[src/rtl/regfile_pkg.sv]
// regfile_pkg: shared register-file write-back constants and request record
//   RF_AW    - register address width
//   RF_DW    - nominal register data width
//   RF_ZERO  - hard-wired zero register, never written
//   wr_req_t - one write-back request {valid, waddr, wdata}
package regfile_pkg;
    localparam int RF_AW = 5;
    localparam int RF_DW = 32;
    localparam logic [RF_AW-1:0] RF_ZERO = 5'd0;
    typedef struct packed {
        logic             valid;
        logic [RF_AW-1:0] waddr;
        logic [RF_DW-1:0] wdata;
    } wr_req_t;
endpackage

[src/rtl/regfile_wb_arb_rr_pick.sv]
// rr_pick: combinational round-robin picker
//   valid - request vector, N bits
//   ptr   - index of the last winner; search starts at ptr+1 modulo N
//   grant - one-hot winner, zero when nothing is valid
//   idx   - binary index of the winner
//   any   - at least one request is valid
module rr_pick import regfile_pkg::*; #(
    parameter int N = 3
) (
    input  logic [N-1:0]         valid,
    input  logic [$clog2(N)-1:0] ptr,
    output logic [N-1:0]         grant,
    output logic [$clog2(N)-1:0] idx,
    output logic                 any
);
    localparam int IW = $clog2(N);
    logic [IW-1:0] j;
    always_comb begin
        grant = '0;
        idx   = '0;
        any   = 1'b0;
        j     = ptr;
        for (int k = 0; k < N; k++) begin
            j = (j == IW'(N - 1)) ? '0 : j + 1'b1;
            if (!any && valid[j]) begin
                grant[j] = 1'b1;
                idx      = j;
                any      = 1'b1;
            end
        end
    end
endmodule

[src/rtl/regfile_wb_arb.sv]
// regfile_wb_arb: round-robin arbiter merging NREQ write-back requesters onto one register-file write port
//   clk       - clock, rising edge
//   rst       - asynchronous active-low reset
//   en        - grant enable, 0 freezes arbitration
//   req_valid - per-requester write request
//   req_waddr - per-requester destination register, 5 bits each
//   req_wdata - per-requester write data, DW bits each
//   req_ready - per-requester grant, one-hot or zero
//   rf_we     - registered write enable, never set for register 0
//   rf_waddr  - registered write address
//   rf_wdata  - registered write data
//   stall_cnt - saturating count of cycles with ungranted requests
//               (present only with REGFILE_WB_ARB_STALL_CNT_EN defined)
module regfile_wb_arb import regfile_pkg::*; #(
    parameter int NREQ = 3,
    parameter int DW   = 32
) (
    input  logic                 clk,
    input  logic                 rst,
    input  logic                 en,
    input  logic [NREQ-1:0]      req_valid,
    input  logic [NREQ*RF_AW-1:0] req_waddr,
    input  logic [NREQ*DW-1:0]   req_wdata,
    output logic [NREQ-1:0]      req_ready,
    output logic                 rf_we,
    output logic [RF_AW-1:0]     rf_waddr,
    output logic [DW-1:0]        rf_wdata
`ifdef REGFILE_WB_ARB_STALL_CNT_EN
    ,
    output logic [15:0]          stall_cnt
`endif
);
    localparam int IW = $clog2(NREQ);
    logic [IW-1:0]    ptr;
    logic [IW-1:0]    idx;
    logic [NREQ-1:0]  grant;
    logic             any;
    logic             xfer;
    logic [RF_AW-1:0] wa [NREQ];
    logic [DW-1:0]    wd [NREQ];
    always_comb begin
        for (int i = 0; i < NREQ; i++) begin
            wa[i] = req_waddr[i*RF_AW +: RF_AW];
            wd[i] = req_wdata[i*DW +: DW];
        end
    end
    rr_pick #(.N(NREQ)) u_pick (
        .valid (req_valid),
        .ptr   (ptr),
        .grant (grant),
        .idx   (idx),
        .any   (any)
    );
    // Grants are withheld while reset is asserted so no transfer can be accepted then.
    assign xfer      = en && rst && any;
    assign req_ready = xfer ? grant : '0;
    // ptr starts at the last index so requester 0 wins first after reset.
    always_ff @(posedge clk or negedge rst) begin
        if (!rst) begin
            ptr      <= IW'(NREQ - 1);
            rf_we    <= 1'b0;
            rf_waddr <= RF_ZERO;
            rf_wdata <= '0;
        end else begin
            rf_we <= xfer && (wa[idx] != RF_ZERO);
            if (xfer) begin
                ptr      <= idx;
                rf_waddr <= wa[idx];
                rf_wdata <= wd[idx];
            end
        end
    end
`ifdef REGFILE_WB_ARB_STALL_CNT_EN
    logic stall;
    assign stall = |(req_valid & ~req_ready);
    always_ff @(posedge clk or negedge rst) begin
        if (!rst)
            stall_cnt <= '0;
        else if (stall && stall_cnt != 16'hFFFF)
            stall_cnt <= stall_cnt + 16'd1;
    end
`endif
endmodule

[config.mk]
export PLATFORM = asap7
export DESIGN_NAME = regfile_wb_arb
export DESIGN_NICKNAME = d
export VERILOG_FILES = /design/src/rtl/regfile_pkg.sv /design/src/rtl/regfile_wb_arb_rr_pick.sv /design/src/rtl/regfile_wb_arb.sv
export SDC_FILE = /design/constraint.sdc
export NUM_CORES = 1
export LEC_CHECK = 0
export ABC_AREA = 1
export BUFFER_PORTS_ARGS = -buffer_cell BUFx2_ASAP7_75t_R
export CORE_MARGIN = 1
export CORE_UTILIZATION = 40
export CORNER = TC
export CTS_BUF_LIST = BUFx4_ASAP7_75t_R
export DETAILED_ROUTE_END_ITERATION = 12
export PLACE_DENSITY = 0.73
export SKIP_LAST_GASP = 1
export SLEW_MARGIN = 10
export SYNTH_ARGS = -nofsm -noshare
export SYNTH_HDL_FRONTEND = slang
export SYNTH_SLANG_ARGS = --single-unit
[constraint.sdc]
# times in ps, capacitances in fF
create_clock -name clk -period 560 [get_ports clk]
set_clock_uncertainty 15 [all_clocks]
set_input_delay 84 -clock clk [delete_from_list [all_inputs] [get_ports clk]]
set_output_delay 84 -clock clk [all_outputs]
set_load 0.5 [all_outputs]
Word level (Yosys, flattened, before mapping)
Cells that the tools add are included.
{"block": "word_totals", "word_cells": 62, "reg_bits": 40, "out_inout_bits": 41, "input_bits": 117}
{"block": "op_classes", "n_bitwise": 3, "n_eq_ne": 3, "n_reduce_logical": 11, "n_mux": 31, "addsub": 3, "n_lt_le_gt_ge": 7}
{"operator": "32-bit binary-select mux with 2-bit select", "n": 1}
{"operator": "32-bit two-way mux", "n": 2}
{"operator": "2-bit two-way mux", "n": 6}
{"operator": "3-bit two-way mux", "n": 4}
{"operator": "5-bit binary-select mux with 2-bit select", "n": 1}
{"operator": "5-bit two-way mux", "n": 2}
{"operator": "2-bit by 3-bit < comparator with 1-bit output (second input constant)", "n": 3}
{"operator": "1-bit two-way mux", "n": 9}
{"operator": "1-bit logical AND", "n": 8}
{"operator": "2-bit by 1-bit adder with 2-bit output (second input constant)", "n": 3}
{"operator": "1-bit binary-select mux with 2-bit select", "n": 3}
{"operator": "1-bit demux with 2-bit select", "n": 3}
{"operator": "2-bit equality test (second input constant)", "n": 3}
{"operator": "2-bit by 1-bit greater-or-equal comparator with 1-bit output (second input constant)", "n": 3}
{"operator": "3-bit OR", "n": 2}
{"operator": "5-bit nonzero test", "n": 1}
{"operator": "3-bit greater-or-equal comparator (second input constant)", "n": 1}
{"operator": "2-bit inverter with 3-bit output", "n": 1}
{"operator": "1-bit logical NOT", "n": 2}

Depth between registers and ports, before layout
Gate-level depths: netlist of run 1.
{"block": "logic_depth", "depth_word": 17, "mapped_depth": 13, "ltp_nobuf": 12}

Hierarchy
A second synthesis of run 1 with hierarchy kept.
{"block": "unflattened", "cells_unflattened": 345, "area_unflattened_um2": 44.542}
{"mod": "regfile_wb_arb", "instances": 1, "area_each_um2": 40.941, "seq_area_each_um2": 15.163, "cells_per_inst": 312}
{"mod": "rr_pick", "instances": 1, "area_each_um2": 3.601, "seq_area_each_um2": 0.000, "cells_per_inst": 33}

Worst setup path after synthesis of run 1
No wires, ideal clock.
{"block": "synth_path", "path_kind": "reg2out", "startpoint": "reg ptr[0]", "endpoint": "out req_ready[1]", "path_buffers": 1, "arrival_time_ps": 260.2, "path_slack_ps": 200.8, "t_required_ps": 461.0, "stages_incl_launch_ff": 10, "path_cell_list": "DFFASRHQNx1 > INVx2 > NAND3x1 > INVx1 > NOR2x1 > NAND2x1 > OAI21x1 > NOR2x2 > BUFx6f > NOR2x1"}
{"block": "synth_via", "elab_chain_cells": 13, "elab_cells_between_ends": 44, "classes_between": "add/sub: 3; order compare: 6; eq/ne: 3; mux: 22; bitwise: 2; reduce/logical: 8"}
{"element": "start, declared", "line": "regfile_wb_arb.sv:34", "source": "logic [IW-1:0] ptr;"}
{"element": "start signal, assigned", "line": "regfile_wb_arb.sv:60", "source": "ptr <= IW'(NREQ - 1);"}
{"element": "start signal, assigned", "line": "regfile_wb_arb.sv:67", "source": "ptr <= idx;"}
{"element": "2-bit by 1-bit adder with 2-bit output or 2-bit equality test (tied branches)", "line": "regfile_wb_arb_rr_pick.sv:24", "source": "j = (j == IW'(N - 1)) ? '0 : j + 1'b1;"}
{"element": "2-bit two-way mux (*)", "line": "regfile_wb_arb_rr_pick.sv:24"}
{"element": "2-bit by 1-bit adder with 2-bit output, or another cell as far along", "line": "regfile_wb_arb_rr_pick.sv:24"}
{"element": "2-bit two-way mux or 1-bit two-way mux (tied branches)", "line": "regfile_wb_arb_rr_pick.sv:24, regfile_wb_arb_rr_pick.sv:25"}
{"element": "2-bit by 1-bit adder with 2-bit output, or another cell as far along", "line": "regfile_wb_arb_rr_pick.sv:24"}
{"element": "2-bit two-way mux, or another cell as far along", "line": "regfile_wb_arb_rr_pick.sv:24"}
{"element": "2-bit by 3-bit < comparator with 1-bit output (implied by the code), or another cell as far along", "line": "regfile_wb_arb_rr_pick.sv:26", "source": "grant[j] = 1'b1;"}
{"element": "1-bit logical AND (implied by the code), or another cell as far along", "line": "regfile_wb_arb_rr_pick.sv:26"}
{"element": "1-bit two-way mux (implied by the code), or another cell as far along", "line": "regfile_wb_arb_rr_pick.sv:26"}
{"element": "1-bit demux with 2-bit select, or another cell as far along", "line": "regfile_wb_arb_rr_pick.sv:26"}
{"element": "3-bit OR (no source line) or 1-bit two-way mux (tied branches)"}
{"element": "3-bit two-way mux or 1-bit logical AND (tied branches)", "line": "regfile_wb_arb_rr_pick.sv:25, regfile_wb_arb.sv:55"}
{"element": "3-bit two-way mux (*)", "line": "regfile_wb_arb.sv:56", "source": "assign req_ready = xfer ? grant : '0;"}
{"element": "end, declared", "line": "regfile_wb_arb.sv:24", "source": "output logic [NREQ-1:0] req_ready,"}
Mark *: on every way between the ends. The rest lies on a longest branch, timed or not. The select of a mux whose other input is x is not followed.

Worst setup path after layout of run 1
{"block": "layout_path", "startpoint": "reg ptr[1]", "endpoint": "out req_ready[1]"}
The elaborated chain is that of the path after synthesis.

==> results of run 1 <==
-- routing by layer --
metal / part of all wire / vias up / track usage
M1: - / 1383 / -
M2: 0.34 / 1889 / 0.1970
M3: 0.45 / 286 / 0.1736
M4: 0.13 / 90 / 0.03231
M5: 0.077 / 0 / 0.04349
M6: 0 / 0 / 0
M7: 0 / - / 0
-- placed cells by master, fill, tap and decap left out --
cell type / count
BUFx2: 157
INVx1: 49
AO21x1: 40
DFFASRHQNx1: 40
TIEHIx1: 40
OR3x1: 32
OA21x2: 32
AO22x1: 32
OAI21x1: 11
NAND2x1: 9
NOR2x1: 7
AND2x2: 7
BUFx4: 6
BUFx3: 6
NAND3x1: 5
NOR2x2: 4
NOR3x1: 3
AOI21x1: 3
INVx2: 2
NAND3x2: 2
OAI22x1: 2
INVx3: 2
AND5x1: 1
INVx5: 1
NAND2x2: 1
AND3x1: 1
OA211x2: 1
-- report_power, final --
group          total [mW]  internal [mW]  switching, mW
registers           0.159          0.141         0.0180
clock network      0.0488         0.0205         0.0283
logic               0.325          0.162          0.163
total               0.532          0.323          0.209
-- worst max-delay path by stage --
stage,startpoint,end,slack [ps],cells after the start
after floorplan,ptr[0]$_DFFE_PN0P_,req_ready[1],201,9
after global placement,ptr[1]$_DFFE_PN1P_,rf_wdata[26]$_DFFE_PN0P_,114,10
after detailed placement,ptr[1]$_DFFE_PN1P_,rf_wdata[21]$_DFFE_PN0P_,103,10
after CTS,ptr[1]$_DFFE_PN1P_,req_ready[2],68,8
after global routing,ptr[1]$_DFFE_PN1P_,req_ready[1],54,7
final,ptr[1]$_DFFE_PN1P_,req_ready[1],69,8
-- cell usage after synthesis, types with 2 or more instances --
master	n	area (µm²)
OAI22x1	2	0.2916
OR3x1	32	2.799
INVx1	49	2.143
NOR2x1	7	0.6124
AND2x2	7	0.6124
NOR3x1	3	0.4811
NOR2x2	4	0.5832
BUFx6f	3	0.4374
OA21x2	32	3.266
AOI21x1	3	0.3499
BUFx2	13	0.9477
DFFASRHQNx1	40	15.16
BUFx4f	3	0.3499
NAND2x1	9	0.7873
NAND3x1	5	0.8019
NAND3x2	2	0.5832
AO22x1	32	4.199
AO21x1	40	3.499
BUFx3	3	0.2624
OAI21x1	11	1.283
-- registers in the layout, indices dropped and copies added, names as in the netlist --
register  flops
rf_we         1
rf_wdata     32
ptr           2
rf_waddr      5
-- worst register-to-register path: cells and delay by family (launching register included) --
kind	cells	stage delay [ps]
compound gates	4	145
simple gates	4	119
flops	1	112
buf+inv	2	57
-- cell families after synthesis --
group / share of synthesized area
DFF: 0.3772
other: 0.001088
buffers and inverters: 0.1088
and+or+nand+nor: 0.1893
AOI/OAI and AO/OA: 0.3235
-- cell type report --
type | instances | area share
Sequential cell | 40 | 0.2771
Inverter | 52 | 0.04343
Timing Repair Buffer | 163 | 0.2188
Tap cell | 72 | 0.03837
Clock buffer | 6 | 0.01119
Clock inverter | 2 | 0.002398
Tie cell | 40 | 0.03197
Multi-Input combinational cell | 193 | 0.3768
==> impl.org, run 1 <==
** Clocking
- CTS Root Buffer Type :: BUFx4
- Maximum buffer depth of the clock tree :: 2
- Post-CTS timing repair inserted 0 buffers for setup.
- The later pin in the worst-skew pair is clocked with a latency of between 50 and 60 ps.
- Once the clock tree was built, the resizer swapped 0 gates to a different size.
- TritonCTS created 5 clock buffers.
- Number of clock sinks :: 40
- For this design, the CTS-stage hold fixing added 0 buffers.
- H-Tree Level Count :: 2
- Clock Pin Slew Worst Setup and Hold Paths :: 24 ps
- TritonCTS built the clock tree.

** Critical path
- STA classifies the critical path startpoint as a flop.
- For the worst flop-to-flop path, the logic depth is 10.
- Cells along the critical path :: INVx5, NAND2x1, NAND3x2, NAND2x1, OAI21x1, NOR2x2, NOR2x1, BUFx2
- At the worst endpoint, the arrival time is 392 ps.
- Nature of the critical path endpoint :: primary output
- Classification of the worst setup path :: reg -> out
- The critical path contains buffers and inverters numbering 2 combined.
- In this run the register-to-register setup slack is 96 ps.
- In this run the critical register-to-register path is launched from ptr[1]$_DFFE_PN1P_.
- Along the worst path, the maximum fanout reaches 24.
- Family with the most delay on the worst path :: simple AND/OR/NAND/NOR gates
- Library cell appearing most often on the critical path :: NAND2x1
- Req. time, crit path :: about 460 ps
- In this run the critical register-to-register path is captured at rf_wdata[30]$_DFFE_PN0P_.
- CP max stage delay :: 112 ps
- The slowest stage of the critical path belongs to the cell DFFASRHQNx1.

** Detailed routing
- Per-cell via count in the routed design :: around 6.4
- After detailed routing, the number of remaining DRC violations is 0.
- Iter 0 DRT Violations :: 91
- The first detailed-routing pass ran for 3 iterations.
- The routed design uses approximately 490 µm of M3 wire.
- For this block, the routed nets add up to approximately 1100 µm of wire.
- Routed M4 length :: 145 µm
- For this block, wires on M2 add up to ~370 µm.
- Number of nets with antenna violations after detailed routing :: 0
- Routed via count :: 3648
- Routed wirelength normalized by instance count :: 1.917 µm

** Place
- Placed Cells :: 560
- Routability-driven placement finished with a final weighted congestion of around 0.54.
- OpenSTA, run right after detailed placement, puts the worst setup slack at just over 100 ps.
- Port buffering added 157 buffers.
- Once placement finished, the instance area stood at 53.98 µm².
- Detailed placement ended at an HPWL of 829.5 µm.

** Global routing
- Pin count of the biggest net entering global routing :: 41
- First-pass GRT wire length :: 1706 µm
- Number of global-route vias before repair :: 3664
- Global-route congestion overflow total :: 0
- All-layer global routing usage :: 0.09070

** Synth
- Syn Area/Cell :: 0.1305 µm²
- Number of synthesis warnings :: 1
- Sequential-to-total area share from yosys stat :: 0.3772
- Post-synthesis cell type count :: 28
- In this run the cell area of the synthesized design comes to 40.20 µm².
- Async set-reset flop share out of synthesis :: 1.000
- Counting flops and latches in the post-synthesis netlist gives 40.
- Most used flip-flop cell after synthesis :: DFFASRHQNx1
- Synthesis produced 308 cells.

** Min path
- In this run the most critical hold path is launched from req_wdata[74].
- The path class of the tightest hold or removal check is in -> reg.
- The worst hold path passes through 3 cells.
- For hold timing, the worst endpoint is rf_wdata[10]$_DFFE_PN0P_.

** Layout
- Post-layout net count :: 612
- Area of combinational cells with multiple inputs :: 20.62 µm²
- In the final layout, flip-flops and latches occupy 15.16 µm².
- Final non-filler cell area :: 54.72 µm²
- The repair_antennas step left the layout with diodes totalling 0.
- Compared with the post-synthesis result, the final layout area differs by 36.13%.
- Once layout is complete, the cells apart from fillers number 568.
- Fraction of layout instances using a drive strength above 1 :: 0.4456
- Final core utilization :: 0.5635
- Number of fillers in the final layout :: about 540

** Power and ir drop
- Power spread over the standard cell area amounts to 9723 nW/µm².
- VDD sags by at most a little over 3 mV.
- The analysis attributes to cell leakage a power of around 37 nW.
- PnR Total Power :: 0.5320 mW

** Floorplanning
- Boundary Pins :: between 150 and 200
- The floorplan step set the die height to 12.02 µm.
- The die covers 144.6 µm².
- For this configuration, the core starts out at a cell density of 0.4140.
- Width of the die :: 12.02 µm
- Placement Rows :: 36
- After floorplanning, the core was sized to cover 97.10 µm².

** Flow run
- Number of max-cap violations :: 0

** Timing
- At the pin with the least slew margin, the transition time is roughly 130 ps.
- After routing, the total negative slack on setup checks comes to 0 ps.
- Setup repair after global routing missed its margin :: no
- On the final layout, the worst hold slack is ~46 ps.
- The final-report max-slew violation count came to 0.
- Final count of hold timing violations :: 0
- The clock period could shrink to 491.4 ps.
- Final setup vio count :: 0
- Of the available clock period, the critical path in the final layout requires 0.8775.
- Remaining max-slew budget at the tightest pin :: 0.6054
- Highest Clock Rate :: just over 2 GHz
- Setup slack on the critical path of the routed design comes to between 60 and 70 ps.

** Status
- The run finished with clean final reports.
Note: power is estimated with default switching activity, not from simulation.
==> run 2: changes to the inputs <==
--- a/config.mk
+++ b/config.mk
@@ -12,9 +12,11 @@
 export CORNER = TC
 export CTS_BUF_LIST = BUFx4_ASAP7_75t_R
 export DETAILED_ROUTE_END_ITERATION = 12
-export PLACE_DENSITY = 0.73
+export PLACE_DENSITY = 0.72
 export SKIP_LAST_GASP = 1
 export SLEW_MARGIN = 10
 export SYNTH_ARGS = -nofsm -noshare
 export SYNTH_HDL_FRONTEND = slang
+export SYNTH_HIERARCHICAL = 1
+export SYNTH_MINIMUM_KEEP_SIZE = 0
 export SYNTH_SLANG_ARGS = --single-unit
==> run 2 against run 1 <==
Compared with the run above: first-iteration DRC count down 31%; critical path depth grew 5; sequential cell count unchanged; hold slack worse by 15 ps; synthesized cell count is 12% higher; cell count increased by 6.0%; total power grew 17%; register-to-register slack worse by 11 ps; wire length shrank 1.2%; final area up 5.3%; highest routed layer unchanged; sequential share of layout area is 1.4 points lower.
==> impl.org, run 2 <==
** Floorplanning
- Boundary Pins :: 158
- In this run the vertical extent of the chip is 12.55 µm.
- The die covers 157.6 µm².
- Placement Rows :: 38
- Initial core utilization :: 0.4144
- The core region is roughly 110 µm².
- Width of the die :: 12.55 µm

** Clocking
- Setup bufs post-CTS :: 0
- Clock tree synthesis found a total of 40 sinks.
- CTS built an H-tree with a depth of 2.
- Once the clock tree was built, the resizer swapped 0 gates to a different size.
- Clock latency on the worst-skew pair, taken at its later pin, is ~56 ps.
- CTS tree :: built
- Buffers inserted during clock tree synthesis total 5.
- The number of hold buffers added after CTS was 0.
- Clock Pin Slew Worst Setup and Hold Paths :: approximately 24 ps
- Clock tree synthesis selected as its root buffer the cell BUFx4.
- Maximum buffer depth of the clock tree :: 2

** Layout
- Fraction of layout instances using a drive strength above 1 :: 0.4696
- After filler insertion, the fill cell instance count of the layout stands at 591.
- More flip-flops sit in one register than any other, and that register is rf_wdata.
- Number of antenna repair diodes :: 0
- Leaving out fill and tap cells, the most frequent cell in the layout is BUFx2.
- The library cells used most frequently in the layout, excluding fill and tap cells, are 157 x BUFx2, 81 x INVx1, 63 x OA21x2.
- Excluding fillers, the count of instances in the completed layout stands at 602.
- The largest registers in the layout are rf_wdata: 32 flops, rf_waddr: 5 flops, ptr: 2 flops.
- Post-layout net count :: around 640
- Area delta synth->final :: 29.39%
- Max reg flops :: 32

** Critical path
- Cells along the critical path :: INVx1, INVx4, NAND2x1, NAND2x1, AOI21x1, NOR2x2, AOI21x1, NAND2x2, INVx4, NAND2x2, OAI22x1, NOR2x1, AOI21x1
- Library cell appearing most often on the critical path :: AOI21x1
- Together, buffers and inverters on the worst path number 3.
- In this run the worst path has a maximum fanout of 33.
- CP max stage delay :: between 60 and 70 ps
- The most critical setup path has its startpoint at ptr[1]$_DFFE_PN1P_.
- STA puts the critical path data required time at 581 ps.
- For this design, the slowest cell found on the critical path is NAND2x2.
- For the worst flop-to-flop path, the logic depth is 13.
- Reg-to-reg startpoint :: ptr[1]$_DFFE_PN1P_
- The worst setup path is captured at a flop.
- Family with the most delay on the worst path :: simple AND/OR/NAND/NOR gates
- Startpoint Class :: flop
- The critical path in this run is classified as reg -> reg.
- Arr. time, crit path :: 496 ps
- Counting buffers and inverters, the worst setup path is 13 cells deep.

** Timing
- Period utilization :: 0.8486
- Static timing analysis puts the maximum clock frequency at ~2.1 GHz.
- At the pin with the least slew margin, the transition time is 207.5 ps.
- Setup violations remaining at the end of the flow were counted as 0.
- On the final layout, the worst hold slack is 30.88 ps.
- The final number of hold-violating endpoints came to 0.
- Measured against its own limit, the worst slew margin works out to 0.3515.
- Adding up every negative setup slack in the final design gives 0 ps.
- Setup repair after global routing left no endpoint under its margin.
- Clock period minus final worst setup slack :: 475.2 ps
- Number of max-slew violations in the final report :: 0

** Status
- The flow ran to the end, and the final reports show no timing, DRC or antenna violations.

** Detailed routing
- Wire length on M2 :: 384 µm
- Detailed routing placed a total of 493 µm of wire on M3.
- After detailed routing, the number of remaining DRC violations is 0.
- Per-cell via count in the routed design :: 6.179
- First-pass DRT Iterations :: 3
- Routed M4 length :: 101 µm
- Routed via count :: roughly 3700
- Dividing the detail-routed wire length by the instance count gives around 1.8 µm.
- Number of nets with antenna violations after detailed routing :: 0
- Drt total wl :: 1076 µm
- In this run, the number of DRC markers left after iteration 0 of detailed routing was 63.

** Synth
- Of the post-synthesis cell area, the dominant cell type holds 0.3404.
- Summing every instance area after synthesis gives 44.54 µm².
- Most used flip-flop cell after synthesis :: DFFASRHQNx1
- Of all cell types, the one taking the most synthesized area is DFFASRHQNx1.
- Share of the synthesized area in compound gates (AO/OA/AOI/OAI) :: 0.3853
- Synthesis instantiated 29 different standard cells from the library.
- Of the total synthesized cell area, the portion taken by full adders, half adders and majority gates is 0.
- By area, the combinational part of the netlist is dominated by compound AO/OA/AOI/OAI gates.
- Post-Syn Instances :: 345
- The commonest cells after synthesis are 81 x INVx1, 63 x OA21x2, 40 x DFFASRHQNx1, 40 x OAI21x1, 31 x AOI22x1.
- Number of synthesis warnings :: 33
- The average instance in the mapped netlist occupies about 0.13 µm².
- By instance count, the leading cell after synthesis is INVx1.
- For this run, the register share of the synthesized area comes to 0.3404.
- Of the total synthesized cell area, the portion taken by AND, OR, NAND and NOR gates is 0.1097.
- Post-synthesis sequential element count :: 40
- Xor and xnor fraction of the mapped netlist area :: 0
- Async set-reset flop share out of synthesis :: 1.000
- By area the synthesized netlist is led by DFFASRHQNx1 34%, OA21x2 14%, OAI21x1 10%.

** Min path
- The worst hold path passes through 3 cells.
- The worst hold path begins at req_wdata[45].
- The min-delay analysis places its worst path in the category in -> reg.

** Power and ir drop
- Power density over the cells :: 10780 nW/µm²
- Total leakage power :: between 30 and 40 nW
- The worst-case IR drop observed on VDD is 3.381 mV.

** Global routing
- The via count of the first global-routing pass is 3888.
- First-pass GRT wire length :: 1763 µm
- All-layer global routing usage :: 0.08421
- Pin count of the biggest net entering global routing :: 41
- Global-route congestion overflow total :: 0

** Place
- After detailed placement, the design holds a cell count of 594.
- In this run the tool buffered the top-level ports with between 150 and 200 buffer cells.
- After legalization and detailed placement, the total HPWL measured around 840 µm.
- At the end of routability-driven placement, the weighted congestion stood at 0.5183.

** Flow run
- Number of max-cap violations :: 0
==> run 2: cell types whose count changed in the layout (fill, tap and decap cells not counted), sizes merged, moves of 2 or more <==
cell / previous run / this run
INV: 54 / 87
AO22: 32 / 0
AO21: 40 / 9
AOI22: 0 / 31
OA21: 32 / 63
OR3: 32 / 2
OAI21: 11 / 40
NOR2: 11 / 16
AND2: 7 / 3
BUF: 169 / 167
NAND3: 7 / 5
OR5: 0 / 2
==> run 2: stage by stage <==
| stage | utilization | instance area (µm²) | worst slack [ps] | total power [mW] |
|---|---|---|---|---|
| 2_1_floorplan | - | 46.25 | 197.2 | 0.5310 |
| 3_3_place_gp | 0.5293 | 56.89 | 94.83 | 0.5743 |
| 3_5_place_dp | 0.5293 | 56.89 | 84.43 | 0.5796 |
| 4_1_cts | 0.5362 | 57.63 | 81.98 | 0.6263 |
| 5_1_grt | 0.5362 | 57.63 | 58.71 | 0.6509 |
| 6_report | 0.5362 | 57.63 | 84.80 | 0.6213 |
==> run 2: cell families after synthesis <==
kind of cell | Yosys count
buffers and inverters | 112
AO/OA/AOI/OAI | 149
AND/OR/NAND/NOR | 43
flip-flops | 40
other | 1
==> run 2: worst paths after layout <==
path / endpoint / slack [ps]
hold / removal: rf_wdata[13]$_DFFE_PN0P_ / 31
setup reg to reg: rf_we$_DFF_PN0_ / 85
setup / recovery: rf_we$_DFF_PN0_ / 85
min in group asynchronous: rf_waddr[0]$_DFFE_PN0P_ / 53
hold reg to reg: rf_wdata[8]$_DFFE_PN0P_ / 43
max in group asynchronous: ptr[1]$_DFFE_PN1P_ / 420
==> run 2: area by class of cell <==
type / count / area (µm²) / area share
sequential: 40 / 15.16 / 0.2631
inverter: 85 / 3.922 / 0.06805
tie: 40 / 1.750 / 0.03036
multi-input combinational: 192 / 22.05 / 0.3825
clock inverter: 2 / 0.1312 / 0.002277
timing repair buffer: 161 / 11.80 / 0.2047
tap: 76 / 2.216 / 0.03845
clock buffer: 6 / 0.6124 / 0.01062
==> run 2: metal layers <==
| metal | part of all wire | GRT usage | up-vias |
|---|---|---|---|
| M2 | 0.36 | 0.1744 | 1919 |
| M6 | 0 | 0 | 0 |
| M7 | 0 | 0 | - |
| M1 | - | - | 1441 |
| M4 | 0.094 | 0.03082 | 98 |
| M3 | 0.46 | 0.1634 | 262 |
| M5 | 0.089 | 0.04631 | 0 |
==> run 2: power by group <==
part | total, mW | switching [mW] | internal [mW]
Clock | 0.0482 | 0.0277 | 0.0205
Sequential | 0.180 | 0.0317 | 0.148
Combinational | 0.393 | 0.218 | 0.175
==> run 2: worst reg2reg max path, delay by kind of cell, from the launching register on <==
family / cells / stage delay [ps]
AND/OR/NAND/NOR: 6 / 167
AO/OA/AOI/OAI: 4 / 91
flip-flops: 1 / 66
buffers and inverters: 3 / 115
==> run 3: changes to the inputs <==
==> constraint.sdc (replaced) <==
# times in ps, capacitances in fF
create_clock -name clk -period 479 [get_ports clk]
set_clock_uncertainty 15 [all_clocks]
set_input_delay 71.85 -clock clk [delete_from_list [all_inputs] [get_ports clk]]
set_output_delay 71.85 -clock clk [all_outputs]
set_load 0.5 [all_outputs]
==> run 3 against run 2 <==
Compared with the run above: die area did not move; critical path type is now reg -> out; hold slack got worse by 12 ps; global-route usage barely moved; register-to-register slack got worse by 13 ps; core utilization rose by 0.16 points; wire length rose by 0.19%; critical endpoint is now req_ready[1]; via count barely moved; cell count rose by 0.17%; clock power rose by 13%.
==> impl.org, run 3 (synthesis results as in run 2) <==
** Timing
- The final-report max-slew violation count is 0.
- Clock period minus final worst setup slack :: 454.4 ps
- Setup repair after global routing missed its margin :: no
- Transition at the pin with the smallest max-transition slack :: 203.9 ps
- The final number of hold-violating endpoints came to 0.
- Final sum of negative setup slack :: 0 ps
- Derived from the worst setup path, the maximum achievable clock frequency is 2.200 GHz.
- Period utilization :: 0.9487
- Setup slack on the critical path of the routed design comes to between 20 and 25 ps.
- Remaining max-slew budget at the tightest pin :: 0.3630
- Setup violations remaining at the end of the flow were counted as 0.

** Layout
- Area delta synth->final :: 29.79%
- Post-layout net count :: 644
- In the final layout, the registers with the most flip-flops are rf_wdata: 32 flops, rf_waddr: 5 flops, ptr: 2 flops.
- Number of fillers in the final layout :: roughly 630
- The library cell used most frequently in the layout, excluding fill and tap cells, is BUFx2.
- The finished layout holds around 600 standard cells, fillers aside.
- In the final layout, the share of cells above drive strength 1 is 0.4725.
- Final core utilization :: 0.5378
- In the final layout, flip-flops and latches occupy roughly 15 µm².
- In the layout the commonest cells are 157 x BUFx2, 80 x INVx1, 63 x OA21x2.
- Max reg flops :: 32
- More flip-flops sit in one register than any other, and that register is rf_wdata.
- Number of antenna repair diodes :: 0
- Area of combinational cells with multiple inputs :: 22.05 µm²
- After routing the design area is between 50 and 60 µm².

** Clocking
- The clock tree synthesis step divided the H-tree into 2 levels.
- CTS Root Buffer Type :: BUFx4
- Count of hold-fix buffers inserted at cts :: 0
- Clock tree synthesis inserted a total of 5 buffers.
- Setup bufs post-CTS :: 0
- Clock network latency to the later pin of the worst-skew pair :: 55 ps
- TritonCTS built the clock tree.
- Maximum buffer depth of the clock tree :: 2
- After clock tree synthesis, the clock-pin slew on the worst setup and hold paths is 24 ps.
- Number of clock sinks :: 40

** Critical path
- The startpoint identified for the worst register-to-register timing path is ptr[1]$_DFFE_PN1P_.
- Classification of the worst setup path :: reg -> out
- The worst setup path is launched from a flop.
- Nature of the critical path endpoint :: primary output
- In this run the worst path has a maximum fanout of 40.
- Arr. time, crit path :: 368 ps
- Req. time, crit path :: 392 ps
- The worst register-to-register path has a setup slack of 72 ps.
- In this run the worst setup path begins at ptr[1]$_DFFE_PN1P_.

** Detailed routing
- Iter 0 DRT Violations :: 54
- Routed via count :: around 3700
- After detailed routing, the number of remaining DRC violations is 0.
- Routed wirelength normalized by instance count :: between 1.5 and 2 µm
- First-pass DRT Iterations :: 2
- Drt total wl :: 1078 µm
- Number of nets with antenna violations after detailed routing :: 0
- After detailed routing, the number of vias per cell comes to between 6 and 7.

** Power and ir drop
- Of the total power, the clock network draws 0.075.
- Max rail drop VDD :: about 4.5 mV
- Seq pwr share :: 0.289
- Power density over the cells :: between 10000 and 15000 nW/µm²
- Total leakage power :: around 40 nW
- Cell internal power was estimated by the tool at 0.4046 mW.
- Of the total power, combinational logic draws 0.636.
- Of the total power, the share spent switching nets is 0.4448.
- For this design the total switching power over the nets is 0.3242 mW.

** Place
- Port buffering added 157 buffers.
- Area post-placement :: 57.12 µm²
- Hpwl dp :: about 850 µm
- Final estimated routing congestion in global placement :: around 0.53
- Placed Cells :: 596
- Pre-CTS setup slack :: roughly 52 ps

** Floorplanning
- The die covers 157.6 µm².
- The floorplan step set the die height to 12.55 µm.
- The die is 12.55 µm wide.
- Area inside the core boundary :: ~110 µm²
- Boundary Pins :: about 160
- Initial core utilization :: 0.4144
- Placement Rows :: 38

** Global routing
- Pin count of the biggest net entering global routing :: 41
- Number of global-route vias before repair :: 3831
- All-layer global routing usage :: 0.08435
- First-pass GRT wire length :: 1767 µm
- The total overflow left after global routing is 0.

** Flow run
- Number of max-cap violations :: 0

** Status
- The run finished with clean final reports.

** Min path
- The min-delay analysis places its worst path in the category in -> reg.
- In this run the most critical hold path is launched from req_wdata[48].
## run 3: cell count changes in the layout (fill, tap and decap cells not counted)
cell and change:
INVx1 -1, INVx3 -1, BUFx6f +1, BUFx3 +1, INVx2 +1
## run 3: area by class of cell
type,count,area share
Multi-Input combinational cell,192,0.3813
Sequential cell,40,0.2623
Timing Repair Buffer,163,0.2081
Inverter,85,0.06810
Tap cell,76,0.03834
Tie cell,40,0.03026
Clock buffer,6,0.01059
Clock inverter,1,0.001009
## run 3: final timing paths
path / end / cells after the start
worst max-delay path: req_ready[1] / 11
worst min-delay path: rf_wdata[16]$_DFFE_PN0P_ / 3
worst max register to register: rf_we$_DFF_PN0_ / 14
worst min register to register: rf_wdata[13]$_DFFE_PN0P_ / 1
max in group asynchronous: ptr[1]$_DFFE_PN1P_ / 2
min in group asynchronous: rf_waddr[1]$_DFFE_PN0P_ / 2
## run 3: timing repair
action / in CTS / in global routing
setup endpoints to repair: 1 / 0
resized for setup: 1 / 0
hold endpoints to repair: 0 / 0
## run 3: critical path: stages, from the launching register on
cell and delay (ps):
DFFASRHQNx1 69, INVx2 36, INVx4 15, NAND2x1 15, NAND2x1 12, AOI21x1 18
NOR2x2 17, AOI21x1 21, NAND2x2 17, BUFx6f 36, AND2x2 32, BUFx2 18
## run 3: stage by stage
step / total power, mW / hold slack [ps]
finish: 0.7289 / 19.11
global route: 0.7632 / 18.80
CTS: 0.7335 / 19.28
detailed placement: 0.6805 / 43.01
global placement: 0.6734 / 42.92
floorplan: 0.6208 / 30.18
## run 3: layer usage
metal / vias to the layer above / routed length (µm) / track usage
M7: - / 0 / 0
M6: 0 / 0 / 0
M5: 0 / 91 / 0.04427
M4: 98 / 106 / 0.02811
M3: 262 / 504 / 0.1653
M2: 1918 / 375 / 0.1770
M1: 1444 / - / -
## run 3: power groups by stage
stage	sequential, mW	clock [mW]	combinational, mW
final	0.210	0.0547	0.464
after global routing	0.214	0.0578	0.491
after CTS	0.211	0.0550	0.468
after detailed placement	0.213	0	0.467
after global placement	0.212	0	0.461
after floorplan	0.208	0	0.413
